File: src/rtl/uart_rx_frame_ctrl.sv
// -----------------------------------------------------------------------------
// uart_rx_frame_ctrl
//
// Frame controller placed behind a UART byte receiver. It enables the
// receiver, parses frames of the form SOF, LEN, payload[LEN], checksum,
// buffers the payload and, once the checksum matches, streams the payload
// downstream over a valid/ready interface. Malformed, corrupted or aborted
// frames are dropped and reported through frame_err / err_code.
//
// Checksum: chk = LEN ^ payload[0] ^ ... ^ payload[LEN-1].
//
// Optional feature macro: UART_FRAME_TIMEOUT_EN
//   defined   - inter-byte timer; TIMEOUT_CYC idle cycles inside a frame
//               raise err_code 0 (TIMEOUT) and return to WAIT_SOF.
//   undefined - no timer, err_code 0 is never produced.
//
// Parameters:
//   MAX_LEN     payload buffer depth in bytes (1..255)
//   SOF         start-of-frame byte
//   TIMEOUT_CYC max clk cycles between rx_done pulses inside a frame (>= 2)
//
// Ports:
//   clk        in   system clock
//   arst_n     in   asynchronous active-low reset
//   en         in   controller enable
//   rx_done    in   one-cycle byte-valid pulse from the receiver
//   rx_err     in   one-cycle framing-error pulse from the receiver
//   rx_data    in   received byte, valid with rx_done
//   rx_en      out  receiver enable
//   out_data   out  payload byte
//   out_valid  out  out_data is valid
//   out_ready  in   downstream accepts the byte
//   out_last   out  current byte is the final payload byte
//   busy       out  frame in progress or draining
//   frame_err  out  one-cycle error pulse
//   err_code   out  cause of the latest error (0 TIMEOUT, 1 LEN, 2 CHK, 3 UART)
//   frame_cnt  out  good-frame counter, wraps modulo 2^16
// -----------------------------------------------------------------------------
module uart_rx_frame_ctrl #(
    parameter int         MAX_LEN     = 16,
    parameter logic [7:0] SOF         = 8'hA5,
    parameter int         TIMEOUT_CYC = 208320
) (
    input  logic        clk,
    input  logic        arst_n,
    input  logic        en,
    input  logic        rx_done,
    input  logic        rx_err,
    input  logic [7:0]  rx_data,
    output logic        rx_en,
    output logic [7:0]  out_data,
    output logic        out_valid,
    input  logic        out_ready,
    output logic        out_last,
    output logic        busy,
    output logic        frame_err,
    output logic [1:0]  err_code,
    output logic [15:0] frame_cnt
);

    localparam int         AW        = (MAX_LEN > 1) ? $clog2(MAX_LEN) : 1;
    localparam logic [7:0] MAX_LEN_B = 8'(MAX_LEN);

    localparam logic [1:0] ERR_TIMEOUT = 2'd0;
    localparam logic [1:0] ERR_LEN     = 2'd1;
    localparam logic [1:0] ERR_CHK     = 2'd2;
    localparam logic [1:0] ERR_UART    = 2'd3;

    typedef enum logic [2:0] {
        S_IDLE     = 3'd0,
        S_WAIT_SOF = 3'd1,
        S_LEN      = 3'd2,
        S_PAYLOAD  = 3'd3,
        S_CHK      = 3'd4,
        S_DRAIN    = 3'd5
    } state_t;

    state_t      r_state;
    logic        r_rx_en;
    logic        r_out_valid;
    logic        r_busy;
    logic        r_frame_err;
    logic [1:0]  r_err_code;
    logic [15:0] r_frame_cnt;
    logic [7:0]  r_len;
    logic [7:0]  r_wr_ptr;
    logic [7:0]  r_rd_ptr;
    logic [7:0]  r_chk;
    logic [7:0]  r_buf [MAX_LEN];

    logic        w_in_frame;
    logic        w_byte_ok;
    logic        w_buf_we;
    logic        w_timeout;
    logic        w_err;
    logic [1:0]  w_err_code;

    // States in which an error or an abort on en low can end the frame.
    assign w_in_frame = (r_state == S_LEN) || (r_state == S_PAYLOAD) || (r_state == S_CHK);
    // A byte that arrives together with rx_err is discarded.
    assign w_byte_ok  = rx_done & ~rx_err;
    assign w_buf_we   = (r_state == S_PAYLOAD) & en & w_byte_ok;

`ifdef UART_FRAME_TIMEOUT_EN
    localparam int TW = $clog2(TIMEOUT_CYC + 1);
    logic [TW-1:0] r_to_cnt;

    // Inter-byte timer: holds 0 the cycle after each rx_done (and on LEN
    // entry, which is itself an rx_done), then counts while inside a frame.
    always_ff @(posedge clk or negedge arst_n) begin
        if (!arst_n) begin
            r_to_cnt <= '0;
        end else if (!w_in_frame || rx_done) begin
            r_to_cnt <= '0;
        end else begin
            r_to_cnt <= r_to_cnt + TW'(1);
        end
    end

    // The counter is TIMEOUT_CYC-2 one cycle before the limit; the registered
    // error pulse then lands exactly TIMEOUT_CYC cycles after the last rx_done.
    assign w_timeout = w_in_frame & ~rx_done & (r_to_cnt == TW'(TIMEOUT_CYC - 2));
`else
    // No inter-byte timer in this build; evaluates to 0 for any legal TIMEOUT_CYC.
    assign w_timeout = (TIMEOUT_CYC < 0);
`endif

    // Error detection and cause, in priority order UART > TIMEOUT > LEN > CHK.
    always_comb begin
        w_err      = 1'b0;
        w_err_code = ERR_UART;
        if (w_in_frame) begin
            if (rx_err) begin
                w_err      = 1'b1;
                w_err_code = ERR_UART;
            end else if (w_timeout) begin
                w_err      = 1'b1;
                w_err_code = ERR_TIMEOUT;
            end else if (rx_done && (r_state == S_LEN) &&
                         ((rx_data == 8'h00) || (rx_data > MAX_LEN_B))) begin
                w_err      = 1'b1;
                w_err_code = ERR_LEN;
            end else if (rx_done && (r_state == S_CHK) && (rx_data != r_chk)) begin
                w_err      = 1'b1;
                w_err_code = ERR_CHK;
            end else begin
                w_err      = 1'b0;
                w_err_code = ERR_UART;
            end
        end else begin
            w_err      = 1'b0;
            w_err_code = ERR_UART;
        end
    end

    // Frame FSM with all registered outputs and frame bookkeeping.
    always_ff @(posedge clk or negedge arst_n) begin
        if (!arst_n) begin
            r_state     <= S_IDLE;
            r_rx_en     <= 1'b0;
            r_out_valid <= 1'b0;
            r_busy      <= 1'b0;
            r_frame_err <= 1'b0;
            r_err_code  <= 2'd0;
            r_frame_cnt <= 16'd0;
            r_len       <= 8'd0;
            r_wr_ptr    <= 8'd0;
            r_rd_ptr    <= 8'd0;
            r_chk       <= 8'd0;
        end else begin
            r_frame_err <= 1'b0;
            if (w_in_frame && !en) begin
                // Abort without reporting; the partial frame is dropped.
                r_state <= S_IDLE;
                r_rx_en <= 1'b0;
                r_busy  <= 1'b0;
            end else if (w_err) begin
                r_state     <= S_WAIT_SOF;
                r_busy      <= 1'b0;
                r_frame_err <= 1'b1;
                r_err_code  <= w_err_code;
            end else begin
                case (r_state)
                    S_IDLE: begin
                        if (en) begin
                            r_state <= S_WAIT_SOF;
                            r_rx_en <= 1'b1;
                        end else begin
                            r_rx_en <= 1'b0;
                        end
                    end
                    S_WAIT_SOF: begin
                        if (!en) begin
                            r_state <= S_IDLE;
                            r_rx_en <= 1'b0;
                        end else if (w_byte_ok && (rx_data == SOF)) begin
                            r_state <= S_LEN;
                            r_busy  <= 1'b1;
                        end else begin
                            r_state <= S_WAIT_SOF;
                        end
                    end
                    S_LEN: begin
                        // rx_err and illegal lengths were caught above.
                        if (rx_done) begin
                            r_len    <= rx_data;
                            r_chk    <= rx_data;
                            r_wr_ptr <= 8'd0;
                            r_state  <= S_PAYLOAD;
                        end else begin
                            r_state <= S_LEN;
                        end
                    end
                    S_PAYLOAD: begin
                        if (rx_done) begin
                            r_chk    <= r_chk ^ rx_data;
                            r_wr_ptr <= r_wr_ptr + 8'd1;
                            if (r_wr_ptr == (r_len - 8'd1)) begin
                                r_state <= S_CHK;
                            end else begin
                                r_state <= S_PAYLOAD;
                            end
                        end else begin
                            r_state <= S_PAYLOAD;
                        end
                    end
                    S_CHK: begin
                        // A mismatching checksum was caught above.
                        if (rx_done) begin
                            r_state     <= S_DRAIN;
                            r_rx_en     <= 1'b0;
                            r_out_valid <= 1'b1;
                            r_rd_ptr    <= 8'd0;
                            r_frame_cnt <= r_frame_cnt + 16'd1;
                        end else begin
                            r_state <= S_CHK;
                        end
                    end
                    S_DRAIN: begin
                        // en is only honoured once the whole frame is delivered.
                        if (r_out_valid && out_ready) begin
                            if (r_rd_ptr == (r_len - 8'd1)) begin
                                r_out_valid <= 1'b0;
                                r_busy      <= 1'b0;
                                if (en) begin
                                    r_state <= S_WAIT_SOF;
                                    r_rx_en <= 1'b1;
                                end else begin
                                    r_state <= S_IDLE;
                                    r_rx_en <= 1'b0;
                                end
                            end else begin
                                r_rd_ptr <= r_rd_ptr + 8'd1;
                            end
                        end else begin
                            r_state <= S_DRAIN;
                        end
                    end
                    default: begin
                        r_state     <= S_IDLE;
                        r_rx_en     <= 1'b0;
                        r_out_valid <= 1'b0;
                        r_busy      <= 1'b0;
                    end
                endcase
            end
        end
    end

    // Payload buffer write port.
    always_ff @(posedge clk or negedge arst_n) begin
        if (!arst_n) begin
            for (int i = 0; i < MAX_LEN; i++) begin
                r_buf[i] <= 8'h00;
            end
        end else if (w_buf_we) begin
            r_buf[r_wr_ptr[AW-1:0]] <= rx_data;
        end
    end

    // Read-side decode; forced to 0 outside DRAIN so reset values are 0.
    always_comb begin
        out_data = 8'h00;
        out_last = 1'b0;
        if (r_out_valid) begin
            out_data = r_buf[r_rd_ptr[AW-1:0]];
            out_last = (r_rd_ptr == (r_len - 8'd1));
        end else begin
            out_data = 8'h00;
            out_last = 1'b0;
        end
    end

    assign rx_en     = r_rx_en;
    assign out_valid = r_out_valid;
    assign busy      = r_busy;
    assign frame_err = r_frame_err;
    assign err_code  = r_err_code;
    assign frame_cnt = r_frame_cnt;

endmodule

File: config.mk
export PLATFORM = ihp-sg13g2
export DESIGN_NAME = uart_rx_frame_ctrl
export DESIGN_NICKNAME = d
export VERILOG_FILES = /design/src/rtl/uart_rx_frame_ctrl.sv
export SDC_FILE = /design/constraint.sdc
export NUM_CORES = 1
export LEC_CHECK = 0
export BUFFER_PORTS_ARGS = -buffer_cell sg13g2_buf_2
export CAP_MARGIN = 15
export CORE_MARGIN = 20
export CORE_UTILIZATION = 25
export DETAILED_ROUTE_END_ITERATION = 8
export SETUP_SLACK_MARGIN = 0.4
export SLEW_MARGIN = 20
export SYNTH_ARGS = -nofsm -noshare
export SYNTH_HDL_FRONTEND = slang
export SYNTH_SLANG_ARGS = --single-unit
File: constraint.sdc
create_clock -name clk -period 2.2 [get_ports clk]
set_input_delay 0.44 -clock clk [delete_from_list [all_inputs] [get_ports clk]]
set_output_delay 0.44 -clock clk [all_outputs]
set_load 0.01 [all_outputs]
==> flow_metrics.tcl, run 1 <==
set metrics [dict create \
    synth_comb_area_leader "multiplexers" \
    fanout_violations 1 \
    routed_wl_um 33100 \
    final_nets 967 \
    ant_nets 0 \
    grt_pass1_vias 7037 \
    clk_latency_ns 0.38 \
    synth.mux.area_fraction 0.214 \
    yosys_warnings 1 \
    fillers 4309 \
    tapCellCount 0 \
    yosys.area_share.simple 0.125 \
    place_congestion 0.490 \
    cts_tree "done" \
    max_cap_viol_count 0 \
    dieWidth_um 302 \
    cts_made_buffers 49 \
    p_leak_nw 3100 \
    p_total_mw 7.98 \
    synth_compound_area_frac 0.0407 \
    status "finished, violations left" \
    clock-sinks 185 \
    wl_per_cell_um 34.5 \
    route.metal3.wl_um 14900 \
    powerDensity_nw_per_um2 399 \
    num_antenna_cells 0 \
    area_delta_synth_final_pct 16.2 \
    drc 0 \
    syn-num-nets 800 \
    grt_pass1_wl_um 50200 \
    fp.dieH_um 302 \
    crit_arrival_ns 1.52 \
    timing.hold.ws_ns 0.286 \
    design.portCount 45 \
    clkTransAtPathRegs_ns 0.03 \
    min-delay-path-class "reg -> reg" \
    postSynthAreaPerCell_um2 21.9 \
    tns_ns 0 \
    track_usage 0.0465 \
    min_period_over_period 0.890 \
    clockBufferDepth 3 \
    postCtsHoldBufs 0 \
    post-route-min-period_ns 1.96 \
    hpwl_um 24000 \
    wl_metal4_um 767 \
    ys_types 37 \
    rsz0062_at_grt "true" \
    ys_ff_latch 185 \
    finalSetupViolations 0 \
    crit_type "reg -> out" \
    synth_area_um2 17200 \
    die_area_um2 91500 \
    hold_viol 0 \
    grt_start_max_net_pins 17 \
    slew_violations 0 \
    worstMarginPinSlew_ns 0.308 \
    dr.first_iter.drc_count 225 \
    drive_gt1_frac 0.193 \
    numPortBuffers 44 \
    cp-end-kind "primary output" \
    critPathMaxFanout 3 \
    antenna_found_initial 0 \
    relSlewSlack 0.877 \
    finalClockSkew_ns 0.0120 \
    drtPass1Iterations 4 \
    cts_root_buffer "buf_8" \
    synthXorXnorAreaFrac 0.0421 \
    rows 68 \
    cp.required_ns 1.76 \
    synthFlopType "dfrbpq_1" \
    regArea_um2 9080 \
    overflow 0 \
    multi_input_area_um2 7330 \
    vias 6500 \
    violations "fanout limit" \
    max_freq_ghz 0.511 \
    peakVddDrop_mv 2.63 \
    start_util 0.256 \
    wl_metal2_um 17400 \
    start_kind "register" \
    htreeDepth 5 \
    ys_seq_area_frac 0.526 \
    coreArea_um2 67400 \
    vias_per_cell 6.78 \
    syn_inst 786 \
]
[cells by family (layout without fill, tap and decap cells)]
group	after synthesis	after routing
flip-flops	185	185
buffers and inverters	93	265
AO/OA/AOI/OAI	70	70
multiplexers	159	159
XOR/XNOR	50	50
AND/OR/NAND/NOR	229	229
[metal layers]
metal	vias up	track usage	part of all wire
Metal5	-	0	0
Metal4	0	0	0.023
Metal3	99	0.0785	0.45
Metal2	3087	0.110	0.53
Metal1	3314	-	-
[path summary, 6_finish.rpt]
check,endpoint,start,depth (start not counted),slack [ns]
setup reg to reg,r_rd_ptr[7],r_rd_ptr[2],14,0.25
min in group asynchronous,r_buf[21],arst_n,1,0.33
max in group asynchronous,r_rd_ptr[4],arst_n,4,1.22
hold reg to reg,r_buf[78],r_buf[78],2,0.29
setup / recovery,out_last,r_rd_ptr[2],8,0.24
hold / removal,r_buf[78],r_buf[78],2,0.29
[metrics by stage]
stage,util,area [um^2],instances,worst slack (ns)
after floorplan,-,17200,786,0.491
after global routing,0.297,20000,958,0.120
final,0.297,20000,958,0.242
after detailed placement,0.262,17700,864,0.116
after CTS,0.289,19500,933,0.190
after global placement,0.262,17700,864,0.151
[cells in the mapped netlist, drive strengths merged, types with 16 or more instances]
library cell  instances  area (um^2)
nor2                 33          243
mux4                 40         1520
inv                  20          114
nand3                24          218
a21oi                16          161
buf                  73          791
xnor2                22          319
dfrbpq              185         9060
mux2                119         2160
o21ai                41          372
nand2                68          494
xor2                 28          406
[flip-flops by register name, summed over array words and instances, names as in the netlist]
register   flops
busy           1
r_state        3
out_valid      1
r_wr_ptr       8
frame_err      1
err_code       2
r_len          8
r_chk          8
frame_cnt     16
r_rd_ptr       8
r_buf        128
rx_en          1
[cell usage in the layout (no fill, tap or decap), types with 5 or more instances in the layout]
cell type and count:
buf_1 95, o21ai_1 41, buf_2 62, buf_8 52, nand3_1 24, and3_1 5
a21oi_2 5, xor2_1 28, buf_4 11, dfrbpq_1 178, nor3_1 10, nor2b_1 11
buf_16 18, nand4_1 13, dfrbpq_2 7, nor2_1 32, and2_1 8, nand2_1 66
xnor2_1 22, a221oi_1 5, a22oi_1 5, nor3_2 5, inv_1 26, nor4_2 9
nor4_1 5, and2_2 6, mux2_1 119, nand2b_1 10, a21oi_1 11, mux4_1 40
and4_1 7
[area by class of cell]
class | count | share of cell area
timing repair buffer | 189 | 0.0975
sequential | 185 | 0.454
multi-input combinational | 508 | 0.366
clock inverter | 7 | 0.00190
inverter | 20 | 0.00571
clock buffer | 49 | 0.0752
[where the power goes]
group          internal, mW  switching, mW  total, mW
clock                  2.17           1.08       3.24
sequential             4.55        0.00811       4.56
combinational        0.0501          0.122      0.173
[worst max-delay path: stages, from the launching register on]
cell and delay (ns):
dfrbpq_2 0.22, buf_8 0.09, buf_8 0.07, xor2_1 0.13, nor4_2 0.12, a221oi_1 0.08, a221oi_1 0.16, and3_1 0.19
buf_2 0.10
[repair_timing]
item	in CTS	in global routing
setup buffers	13	25
cloned	0	0
resized for setup	34	57
endpoints found under the setup margin	66	129
pin swaps	6	25
Note: power is estimated with default switching activity, not from simulation.
==> run 2: changes to the inputs <==
--- a/config.mk
+++ b/config.mk
@@ -8,8 +8,9 @@
 export BUFFER_PORTS_ARGS = -buffer_cell sg13g2_buf_2
 export CAP_MARGIN = 15
 export CORE_MARGIN = 20
-export CORE_UTILIZATION = 25
+export CORE_UTILIZATION = 40
 export DETAILED_ROUTE_END_ITERATION = 8
+export MAX_ROUTING_LAYER = Metal4
 export SETUP_SLACK_MARGIN = 0.4
 export SLEW_MARGIN = 20
 export SYNTH_ARGS = -nofsm -noshare
==> run 2 against run 1 <==
The flow still finishes with violations (fanout limit). Setup slack improved by 0.065 ns. Die area fell by 33%. Flip-flop and latch count did not move. Worst hold slack got worse by 0.0088 ns. Wire length fell by 3.9%. Largest cell class unchanged. Highest routed layer unchanged.
==> flow_metrics.tcl, run 2 (synthesized netlist as in run 1, its figures left out) <==
set metrics [dict create \
    peakVddDrop_mv 15.0 \
    ant_nets 0 \
    drc 0 \
    status "finished, violations left" \
    dr.first_iter.drc_count 285 \
    numPortBuffers 44 \
    wl_per_cell_um 33.3 \
    drive_gt1_frac 0.179 \
    dieWidth_um 248 \
    place_congestion 0.587 \
    max_cap_viol_count 0 \
    place_inst 871 \
    largest_register_ffs 128 \
    mostFrequentLayoutCell "dfrbpq_1" \
    fp.dieH_um 248 \
    num_antenna_cells 0 \
    die_area_um2 61300 \
    overflow 0 \
    min-delay-path-class "reg -> reg" \
    drtPass1Iterations 5 \
    stdcell_count 955 \
    critPathMaxFanout 8 \
    clock-sinks 185 \
    max_freq_ghz 0.528 \
    design.portCount 45 \
    track_usage 0.0960 \
    powerDensity_nw_per_um2 399 \
    fillers 2326 \
    fanout_violations 1 \
    tapCellCount 0 \
    post-route-min-period_ns 1.89 \
    clkTransAtPathRegs_ns 0.03 \
    routed_wl_um 31800 \
    rsz0062_at_grt "true" \
    grt_pass1_vias 7081 \
    r2r_end "r_rd_ptr[1]" \
    coreArea_um2 42200 \
    violations "fanout limit" \
    hold_viol 0 \
    p_total_mw 7.96 \
    start_util 0.408 \
    timing.critical_path.to "out_data[0]" \
    start_kind "register" \
    clk_latency_ns 0.37 \
    grt_pass1_wl_um 49200 \
    min_period_over_period 0.860 \
    largest-register "r_buf" \
    grt_start_max_net_pins 17 \
    cp-end-kind "primary output" \
    cts_made_buffers 49 \
    finalClockSkew_ns 0.00645 \
    p_leak_nw 1530 \
    htreeDepth 5 \
    cts_root_buffer "buf_8" \
    hpwl_um 22800 \
    vias 6505 \
    worstReg2RegStart "r_len[0]" \
    worstMarginPinSlew_ns 0.374 \
    antenna_found_initial 0 \
    ff2ff_setup_slack_ns 0.37 \
    slew_violations 0 \
    cts_tree "done" \
    crit_type "reg -> out" \
    rr_worst_depth 13 \
    cp.required_ns 1.76 \
    relSlewSlack 0.851 \
    crit_start "r_rd_ptr[2]" \
    finalSetupViolations 0 \
    area_delta_synth_final_pct 15.8 \
    clockBufferDepth 3 \
    tns_ns 0 \
    mostFrequentLayoutCells "dfrbpq_1 (177), mux2_1 (119), buf_1 (99)" \
    rows 54 \
    crit_arrival_ns 1.45 \
    final_nets 964 \
    hold_path_depth 1 \
    vias_per_cell 6.81 \
]
==> run 2: changes by cell type in the layout (fill, tap and decap cells not counted), moves of 4 or more <==
cell    previous run  this run
and2_1             8        14
and2_2             6         0
buf_1             95        99
buf_16            18        23
buf_2             62        66
buf_4             11         5
buf_8             52        42
==> run 2: where the power goes <==
part	total [mW]	switching [mW]	internal (mW)
clock network	3.23	1.06	2.17
logic	0.168	0.119	0.0490
registers	4.56	0.00965	4.55
total	7.96	1.19	6.77
==> run 2: cell type report <==
class / instances / area (um^2) / share of cell area
inverter: 20 / 116 / 0.00582
clock inverter: 7 / 38.1 / 0.00191
multi-input combinational: 508 / 7300 / 0.366
clock buffer: 49 / 1500 / 0.0754
timing repair buffer: 186 / 1920 / 0.0962
sequential: 185 / 9080 / 0.455
==> run 2: how the worst min path moves through the flow <==
stage,from,end,slack [ns]
floorplan,r_buf[12],r_buf[12],0.26
global placement,r_buf[28],r_buf[28],0.27
detailed placement,frame_cnt[15],frame_cnt[15],0.27
CTS,rx_data[3],r_chk[3],0.28
global route,rx_data[3],r_chk[3],0.28
finish,frame_cnt[15],frame_cnt[15],0.28
==> run 2: routing by layer <==
metal	routed length, um	track usage	vias to the layer above	part of all wire
Metal1	-	-	3298	-
Metal2	16400	0.166	3097	0.52
Metal3	14700	0.116	110	0.46
Metal4	717	0.000925	0	0.023
Metal5	0	-	-	0
==> run 2: timing repair <==
action	in CTS	in global routing
gates resized for setup	36	35
setup endpoints to repair	39	119
setup buffers	22	6
hold buffers	0	0
pin swaps	10	13
==> run 2: critical path, stage by stage, from the launching register on <==
cell,delay [ns]
dfrbpq_2,0.24
buf_8,0.12
buf_16,0.09
mux4_1,0.26
mux4_1,0.21
and2_1,0.08
buf_2,0.08
==> run 2: metrics by stage <==
step | util | hold WS, ns | cell area [um^2] | setup slack, ns
after CTS | 0.466 | 0.278 | 19700 | 0.268
after detailed placement | 0.420 | 0.274 | 17700 | 0.165
after global routing | 0.473 | 0.283 | 20000 | 0.187
after global placement | 0.420 | 0.272 | 17700 | 0.166
after floorplan | - | 0.262 | 17200 | 0.491
final | 0.473 | 0.277 | 20000 | 0.307
==> run 3: changes to the inputs <==
--- a/config.mk
+++ b/config.mk
@@ -5,7 +5,7 @@
 export SDC_FILE = /design/constraint.sdc
 export NUM_CORES = 1
 export LEC_CHECK = 0
-export BUFFER_PORTS_ARGS = -buffer_cell sg13g2_buf_2
+export BUFFER_PORTS_ARGS = -buffer_cell sg13g2_buf_4
 export CAP_MARGIN = 15
 export CORE_MARGIN = 20
 export CORE_UTILIZATION = 40
==> run 3 against run 2 <==
The run still ends with fanout limit unresolved. Non-clock buffer count decreased by 9. Critical path depth rose by 1. Register-to-register slack worse by 0.03 ns. Critical endpoint unchanged. Power increased by 0.47%. Wire length rose by 0.77%. Largest power group unchanged. Worst hold slack improved by 0.0034 ns. Flip-flop and latch count is the same. Largest cell class unchanged.
==> flow_metrics.tcl, run 3 (synthesized netlist as in run 1, its figures left out) <==
set metrics [dict create \
    status "finished, violations left" \
    violations "fanout limit" \
    area_delta_synth_final_pct 16.8 \
    share_comb_of_total_power 0.022 \
    p_leak_nw 1530 \
    dieWidth_um 248 \
    regArea_um2 9070 \
    worstPathCellList "buf_1 > buf_2 > buf_16 > mux4_1 > mux4_1 > and2_1 > buf_4" \
    place_area_um2 18000 \
    post-route-min-period_ns 1.94 \
    min-delay-path-class "reg -> reg" \
    grt_start_max_net_pins 17 \
    place_congestion 0.588 \
    dr.first_iter.drc_count 275 \
    hold_viol 0 \
    clkTransAtPathRegs_ns 0.03 \
    track_usage 0.0954 \
    cts_tree "done" \
    stdcell_count 946 \
    vias_per_cell 6.83 \
    routed_wl_um 32000 \
    final_cell_area_um2 20100 \
    crit_type "reg -> out" \
    max_freq_ghz 0.516 \
    tapCellCount 0 \
    design.portCount 45 \
    hpwl_um 23100 \
    ant_nets 0 \
    drtPass1Iterations 4 \
    clk_latency_ns 0.38 \
    drc 0 \
    place_inst 868 \
    hold_path_depth 1 \
    max_cap_viol_count 0 \
    worstReg2RegStart "r_rd_ptr[2]" \
    clock-sinks 185 \
    peakVddDrop_mv 8.23 \
    worstMarginPinSlew_ns 0.331 \
    post-place-ws_ns 0.165 \
    final_nets 955 \
    rows 54 \
    power_frac_seq 0.571 \
    mostFrequentLayoutCell "dfrbpq_1" \
    hold_path.startpoint "frame_cnt[15]" \
    wl_per_cell_um 33.9 \
    multi_input_area_um2 7320 \
    drive_gt1_frac 0.183 \
    vias 6461 \
    die_area_um2 61300 \
    critical_path.slowest_cell "dfrbpq_2" \
    p_sw_mw 1.22 \
    largest-register "r_buf" \
    grt_pass1_wl_um 49300 \
    start_util 0.408 \
    switching_share 0.152 \
    cp-end-kind "primary output" \
    min_period_over_period 0.881 \
    fanout_violations 1 \
    pwr-share-clk 0.407 \
    cpMostUsedCell "mux4_1" \
    rsz0062_at_grt "true" \
    ff2ff_setup_slack_ns 0.34 \
    overflow 0 \
    mostFrequentLayoutCells "dfrbpq_1 (181), mux2_1 (119), buf_1 (90)" \
    rr_worst_depth 14 \
    r2r_end "r_rd_ptr[1]" \
    worstHoldEndpoint "frame_cnt[15]" \
    critPathMaxFanout 8 \
    cts_made_buffers 49 \
    numPortBuffers 44 \
    crit_arrival_ns 1.50 \
    fillers 2297 \
    antenna_found_initial 0 \
    finalSetupViolations 0 \
    tns_ns 0 \
    worst_slack_ns 0.262 \
    relSlewSlack 0.868 \
    fp.dieH_um 248 \
    grt_pass1_vias 6998 \
    num_antenna_cells 0 \
    cp.required_ns 1.76 \
    timing.hold.ws_ns 0.280 \
    htreeDepth 5 \
    finalClockSkew_ns 0.00848 \
    coreArea_um2 42200 \
    powerDensity_nw_per_um2 398 \
    p_int_mw 6.78 \
    clockBufferDepth 3 \
    postCtsHoldBufs 0 \
    cpPeakStageDelay_ns 0.23 \
    largest_register_ffs 128 \
    start_kind "register" \
    cts_root_buffer "buf_8" \
    slew_violations 0 \
]
==> run 3: cell count changes in the layout (fill, tap and decap cells not counted), sizes merged <==
| cell | change |
|---|---|
| buf | -9 |
==> run 3: how the worst max path moves through the flow <==
| stage | startpoint | end | slack (ns) | depth (start not counted) |
|---|---|---|---|---|
| floorplan | r_rd_ptr[2] | out_data[0] | 0.49 | 5 |
| global placement | en | r_buf[56] | 0.19 | 8 |
| detailed placement | en | r_buf[63] | 0.16 | 8 |
| CTS | r_rd_ptr[2] | out_data[4] | 0.26 | 6 |
| global route | r_rd_ptr[2] | out_data[0] | 0.18 | 7 |
| finish | r_rd_ptr[2] | out_data[0] | 0.26 | 7 |
==> run 3: power by group through the flow <==
stage          registers (mW)  logic [mW]  clock network [mW]
2_1_floorplan            4.60      0.0701                   0
3_3_place_gp             4.60       0.175                   0
3_5_place_dp             4.60       0.175                   0
4_1_cts                  4.56       0.176                3.27
5_1_grt                  4.56       0.196                3.43
6_report                 4.56       0.178                3.26
==> run 3: critical path: cells and delay by family (launching register included) <==
kind	cells	cell delay [ns]
buf+inv	4	0.35
flops	1	0.23
mux	2	0.45
simple gates	1	0.09
==> run 3: timing repair <==
item | in CTS | in global routing
resized for setup | 33 | 33
setup endpoints to repair | 69 | 84
pin swaps | 8 | 17
setup buffers | 13 | 9
==> run 3: through the flow <==
stage | utilization | power, mW
5_1_grt | 0.476 | 8.19
3_5_place_dp | 0.426 | 4.78
3_3_place_gp | 0.426 | 4.78
6_report | 0.476 | 8.00
2_1_floorplan | - | 4.67
4_1_cts | 0.470 | 8.01
==> run 3: final cells by class <==
class,instances,share of cell area
Clock inverter,7,0.00189
Sequential cell,185,0.451
Clock buffer,49,0.0748
Timing Repair Buffer,177,0.103
Multi-Input combinational cell,508,0.364
Inverter,20,0.00568
==> run 3: routing by layer <==
layer | routed length, um | part of all wire | track usage | vias to the layer above
Metal5 | 0 | 0 | - | -
Metal4 | 656 | 0.020 | 0.00263 | 0
Metal1 | - | - | - | 3297
Metal2 | 16600 | 0.52 | 0.162 | 3061
Metal3 | 14800 | 0.46 | 0.116 | 103
